$ cat config.mk
export PLATFORM = ihp-sg13g2
export DESIGN_NAME = pss_board_io
export DESIGN_NICKNAME = d
export VERILOG_FILES = /design/src/rtl/pss_board_io.sv
export SDC_FILE = /design/constraint.sdc
export NUM_CORES = 1
export LEC_CHECK = 0
export BUFFER_PORTS_ARGS = -buffer_cell sg13g2_buf_2
export CAP_MARGIN = 20
export CORE_MARGIN = 25
export CORE_UTILIZATION = 62
export DETAILED_ROUTE_END_ITERATION = 12
export PLACE_DENSITY = 0.91
export SYNTH_ARGS = -nofsm -noshare
export SYNTH_HDL_FRONTEND = slang
export SYNTH_SLANG_ARGS = --single-unit
$ cat constraint.sdc
create_clock -name clk_i -period 25.4 [get_ports clk_i]
set_clock_uncertainty 0.1 [all_clocks]
set_input_delay 7.62 -clock clk_i [delete_from_list [all_inputs] [get_ports clk_i]]
set_output_delay 7.62 -clock clk_i [all_outputs]
set_load 0.05 [all_outputs]
$ cat src/rtl/pss_board_io.sv
`default_nettype none
// ============================================================================
// Module   : pss_board_io
// Purpose  : switch sync/debounce/edge detect and per-channel LED drive modes
// Revision : 1.0 - initial release
// ============================================================================
module pss_board_io #(
  parameter int SW_WIDTH  = 16,
  parameter int LED_WIDTH = 16,
  parameter int DB_CYCLES = 100000,
  parameter int PWM_BITS  = 8,
  parameter int BLINK_DIV = 24
) (
  input  logic                   clk_i,
  input  logic                   arst_i,
  input  logic [SW_WIDTH-1:0]    sw_i,
  output logic [SW_WIDTH-1:0]    sw_o,
  output logic [SW_WIDTH-1:0]    sw_rise_o,
  output logic [SW_WIDTH-1:0]    sw_fall_o,
  input  logic [LED_WIDTH-1:0]   led_i,
  input  logic [2*LED_WIDTH-1:0] led_mode_i,
  input  logic [PWM_BITS-1:0]    pwm_duty_i,
  output logic [LED_WIDTH-1:0]   led_o
);

  localparam int              CNT_W     = $clog2(DB_CYCLES + 1);
  localparam logic [CNT_W-1:0] C_DB_LAST = CNT_W'(DB_CYCLES - 1);

  localparam logic [1:0] C_MODE_DIRECT = 2'b00;
  localparam logic [1:0] C_MODE_BLINK  = 2'b01;
  localparam logic [1:0] C_MODE_DIM    = 2'b10;

  logic [SW_WIDTH-1:0] s1_q, s2_q;
  logic [SW_WIDTH-1:0] db_q, db_d;
  logic [SW_WIDTH-1:0] rise_q, rise_d;
  logic [SW_WIDTH-1:0] fall_q, fall_d;
  logic [CNT_W-1:0]    cnt_q [SW_WIDTH];
  logic [CNT_W-1:0]    cnt_d [SW_WIDTH];

  logic [PWM_BITS-1:0]  pwm_cnt_q;
  logic [BLINK_DIV-1:0] blink_cnt_q;
  logic [LED_WIDTH-1:0] led_q, led_d;
  logic                 pwm_on;
  logic                 blink_on;

  // Any cycle where the synchronised level agrees with the accepted one
  // restarts the interval, so only an unbroken run gets accepted.
  always_comb begin
    db_d   = db_q;
    rise_d = '0;
    fall_d = '0;
    for (int i = 0; i < SW_WIDTH; i++) begin
      cnt_d[i] = '0;
      if (s2_q[i] != db_q[i]) begin
        if (cnt_q[i] == C_DB_LAST) begin
          db_d[i]   = s2_q[i];
          rise_d[i] = s2_q[i];
          fall_d[i] = ~s2_q[i];
        end else begin
          cnt_d[i] = cnt_q[i] + 1'b1;
        end
      end
    end
  end

  always_ff @(posedge clk_i or posedge arst_i) begin
    if (arst_i) begin
      s1_q   <= '0;
      s2_q   <= '0;
      db_q   <= '0;
      rise_q <= '0;
      fall_q <= '0;
      for (int i = 0; i < SW_WIDTH; i++) begin
        cnt_q[i] <= '0;
      end
    end else begin
      s1_q   <= sw_i;
      s2_q   <= s1_q;
      db_q   <= db_d;
      rise_q <= rise_d;
      fall_q <= fall_d;
      for (int i = 0; i < SW_WIDTH; i++) begin
        cnt_q[i] <= cnt_d[i];
      end
    end
  end

  assign pwm_on   = (pwm_cnt_q < pwm_duty_i);
  assign blink_on = blink_cnt_q[BLINK_DIV-1];

  always_comb begin
    led_d = '0;
    for (int i = 0; i < LED_WIDTH; i++) begin
      case (led_mode_i[2*i +: 2])
        C_MODE_DIRECT: led_d[i] = led_i[i];
        C_MODE_BLINK:  led_d[i] = led_i[i] & blink_on;
        C_MODE_DIM:    led_d[i] = led_i[i] & pwm_on;
        default:       led_d[i] = 1'b0;
      endcase
    end
  end

  always_ff @(posedge clk_i or posedge arst_i) begin
    if (arst_i) begin
      pwm_cnt_q   <= '0;
      blink_cnt_q <= '0;
      led_q       <= '0;
    end else begin
      pwm_cnt_q   <= pwm_cnt_q + 1'b1;
      blink_cnt_q <= blink_cnt_q + 1'b1;
      led_q       <= led_d;
    end
  end

  assign sw_o      = db_q;
  assign sw_rise_o = rise_q;
  assign sw_fall_o = fall_q;
  assign led_o     = led_q;

endmodule
`default_nettype wire

Yosys cells after proc, flatten, opt, wreduce, memory -nomap -nowiden
Index checks and enable logic that the tools add are counted.
Cells by class
  add/sub/neg operators: 18
  $lt $le $gt $ge: 1
  eq/ne operators: 64
  mux-type cells: 112
  bitwise gates (word level): 48
  reduce and logical (&&, ||, !) cells: 32
Operator list (count)
  $mux W17: 32
  $add A17 B1 Y17 const B: 16
  $eq A17 B17 Y1 const B: 16
  $mux W1: 64
  $pmux W1 S3: 16
  $and A1 B1 Y1: 32
  $eq A2 B1 Y1 const B: 16
  $eq A2 B2 Y1 const B: 16
  $logic_not A2 Y1: 16
  $reduce_and A2 Y1: 16
  $add A24 B1 Y24 const B: 1
  $ne A1 B1 Y1: 16
  $not A1 Y1: 16
  $add A8 B1 Y8 const B: 1
  $lt A8 B8 Y1: 1
Word-level totals
  register bits: 400
  bits of input ports: 74
  word-level logic and storage cells: 314

Depth between registers and ports, before layout
  depth after elaboration: 3
  mapped depth: 7
  gate-level depth less buffers: 4

Worst setup path before layout
No wires, ideal clock.
  kind: input-to-reg
  start: in pwm_duty_i[3]
  end: reg led_q[10] (netlist: led_o[10])
  data arrival time: 8.190 ns
  required time: 25.178 ns
  path slack: 16.988 ns
  stages on the path: 6
  path buffers: 2
  cell sequence: nor2b_1 -> o21ai_1 -> a221oi_1 -> buf_4 -> buf_8 -> o21ai_1
On the way
  cells in the longest elaborated chain, start to end: 3
RTL lines
  start: declaration: line 22  | input logic [PWM_BITS-1:0] pwm_duty_i,
  $lt A8 B8 Y1: line 88  | assign pwm_on = (pwm_cnt_q < pwm_duty_i);
  $and A1 B1 Y1: line 97  | C_MODE_DIM: led_d[i] = led_i[i] & pwm_on;
  $pmux W1 S3: line 94  | case (led_mode_i[2*i +: 2])
  net led_d[10]: line 42  | logic [LED_WIDTH-1:0] led_q, led_d;
  end signal: assignment: line 111  | led_q <= led_d;
  end: declaration: line 42
The timed path passes the listed nets, and every way through them passes these cells.
A chain may end at the register's enable or synchronous reset.

==> out/results.ini <==
[run_status]
status = completed

[cts]
cts_tree = built
cts_setup_buffers = 0
root_buffer = buf_8
holdBufCountCts = 0
insertion_delay_ps = 330
cts.sinks = 400
cts_buffers = 59
cts.clk_slew.worst_paths_ps = 30
postCtsResizedCells = 0
htreeDepth = 3
cts_max_path_buffers = 3

[sta]
slew_headroom_pct = 79.7
worst_pin_slew_ps = 508
period_needed_ps = 9210
tns_ps = 0
hold_viol = 0
whs_ps = 93.3
drv_fanout = 0
setup_violations = 0
fin_ws_ps = 16190
fin_crit_sh_pct = 36.3
fmax_mhz = 109
rsz0062_at_grt = false
drv_slew = 0

[floorplan]
die_w_um = 296
dieArea_um2 = 87400
tap_cells = 0
start_util_pct = 63.2
io-pin-count = 138
core_area_um2 = 59200
fp-row-count = 64
die_h_um = 296

[pwr]
total_power_mw = 1.42
vdd_drop_max_mv = 0.627
p_leak_nw = 1580
power.density_nw_per_um2 = 37.1

[detailed_routing]
wl_metal4_um = 1930
drtIter0Drc = 732
dr.pass1.iters = 5
wl_per_cell_um = 26.3
via_per_inst = 6.58
wl_um = 54600
via_count = 13700
highest_layer = Metal5
antenna_left = 0
wl_metal3_um = 21500
wl_metal2_um = 31200
drc = 0

[synth]
ys_seq_area_share_pct = 52.4
ys_top_cells_by_area = dfrbpq_1 52%, xor2_1 5.6%, nor2_1 4.4%, buf_8 4.2%, xnor2_1 3.5%
synth_nets = 2141
synth_area_leader_cell = dfrbpq_1
synth_flop_cell = dfrbpq_1
synth_most_common_cell = dfrbpq_1
synth_top_area_share_pct = 52.4
ys_types = 33
synthCells = 2067
yosys_warnings = 1
syn_area_per_cell_um2 = 18.1
synth-seq-cells = 400
synth_common_cells = 400 x dfrbpq_1, 228 x nor2_1, 145 x xor2_1
netlist_area_um2 = 37400

[global_route]
grt_usage_pct = 8.03
gr-total-overflow = 0
antenna_found_initial = 0
grt_max_degree = 9
grt_pass1_vias = 13800
grt_pass1_wl_um = 88400

[critical_path]
critPathMostFrequentCell = buf_1
critPathRequiredTime_ps = 25450
critPathKind = primary input to async pin
cp-end-kind = async pin
max_stage_delay_ps = 250
critical_path.max_fanout = 8
critPathTopFamily = buffers and inverters
worst_path_max_delay_cell = buf_1
crit_chain = buf_2 -> inv_1 -> buf_1 -> buf_1 -> buf_1 -> buf_1 -> buf_1 -> buf_1 -> buf_1
crit_path_start_kind = primary input
arrival_ps = 9260
critPathBufInv = 9

[final_layout]
nNetsFinal = 2148
area_delta_synth_final_pct = 2.45
antenna_cells = 0
drive_gt1_share_pct = 12.1
design_area_um2 = 38300
fill_cells = 2590

[placement]
dpl_cell_area_um2 = 35600
portBuffers = 137
post-place-ws_ps = 15810
hpwl_um = 40400
gp_congestion = 0.532

[run]
maxCapViolCount = 0

[hold_path]
hold_path_class = flop to flop

-- cell type report --
| cell class | count | area, um2 | area share [%] |
|---|---|---|---|
| timing repair buffer | 243 | 2010 | 5.25 |
| multi-input combinational | 1270 | 13400 | 35.0 |
| sequential | 400 | 19600 | 51.1 |
| inverter | 100 | 544 | 1.42 |
| clock buffer | 65 | 2750 | 7.18 |
-- worst reg2reg max path: stages (launching register included) --
cell and delay, ps:
dfrbpq_1 200, nor2b_1 140, o21ai_1 80, a221oi_1 280, buf_1 310, buf_1 250, o21ai_1 120
-- where the power goes --
part	internal (mW)	total, mW	switching (mW)
Sequential	0.862	0.868	0.00640
Combinational	0.0111	0.0347	0.0234
Clock	0.344	0.519	0.174
Total	1.22	1.42	0.204
-- per-stage QoR --
stage	util (%)	cells
after global placement	60.1	2013
after global routing	64.7	2078
final	64.7	2078
after floorplan	-	2067
after CTS	64.7	2078
after detailed placement	60.1	2013
-- state kept, by name, summed over array words and instances (netlist names) --
register     flops
sw_rise_o       16
pwm_cnt_q        8
sw_fall_o       16
cnt_q          272
blink_cnt_q     24
led_o           16
s1_q            16
s2_q            16
sw_o            16
-- final timing paths --
check / startpoint / end / slack, ps / cells after the start
setup / recovery: arst_i / led_o[15] / 16190 / 9
min in group asynchronous: arst_i / sw_fall_o[0] / 7450 / 2
setup reg to reg: pwm_cnt_q[3] / led_o[10] / 23800 / 6
hold reg to reg: s1_q[15] / s2_q[15] / 90 / 0
hold / removal: s1_q[15] / s2_q[15] / 90 / 0
max in group clk_i: pwm_duty_i[3] / led_o[10] / 16700 / 7
-- layer usage --
layer | up-vias | track usage [%]
Metal4 | 6 | 0.140
Metal5 | - | 0
Metal2 | 6222 | 21.9
Metal3 | 352 | 11.2
Metal1 | 7091 | -
-- cells by family (layout without fill, tap and decap cells) --
group | count (synthesis) | in the layout | share of synthesized area [%]
buf+inv | 397 | 408 | 11.7
simple gates | 815 | 815 | 20.6
mux | 16 | 16 | 0.776
compound gates | 205 | 205 | 5.43
xor+xnor | 234 | 234 | 9.08
flops | 400 | 400 | 52.4
-- cell usage in the layout (no fill, tap or decap), types with 56 or more instances in the layout --
cell	netlist	layout
or3_1	57	57
xnor2_1	89	89
buf_2	98	137
buf_1	73	106
dfrbpq_1	400	400
inv_1	100	100
and4_1	63	63
nor2_1	228	228
nand3_1	85	85
o21ai_1	106	106
nand2_1	104	104
xor2_1	145	145
buf_16	0	56
nand4_1	101	101
a21oi_1	63	63
(Power assumes the default switching activity.)
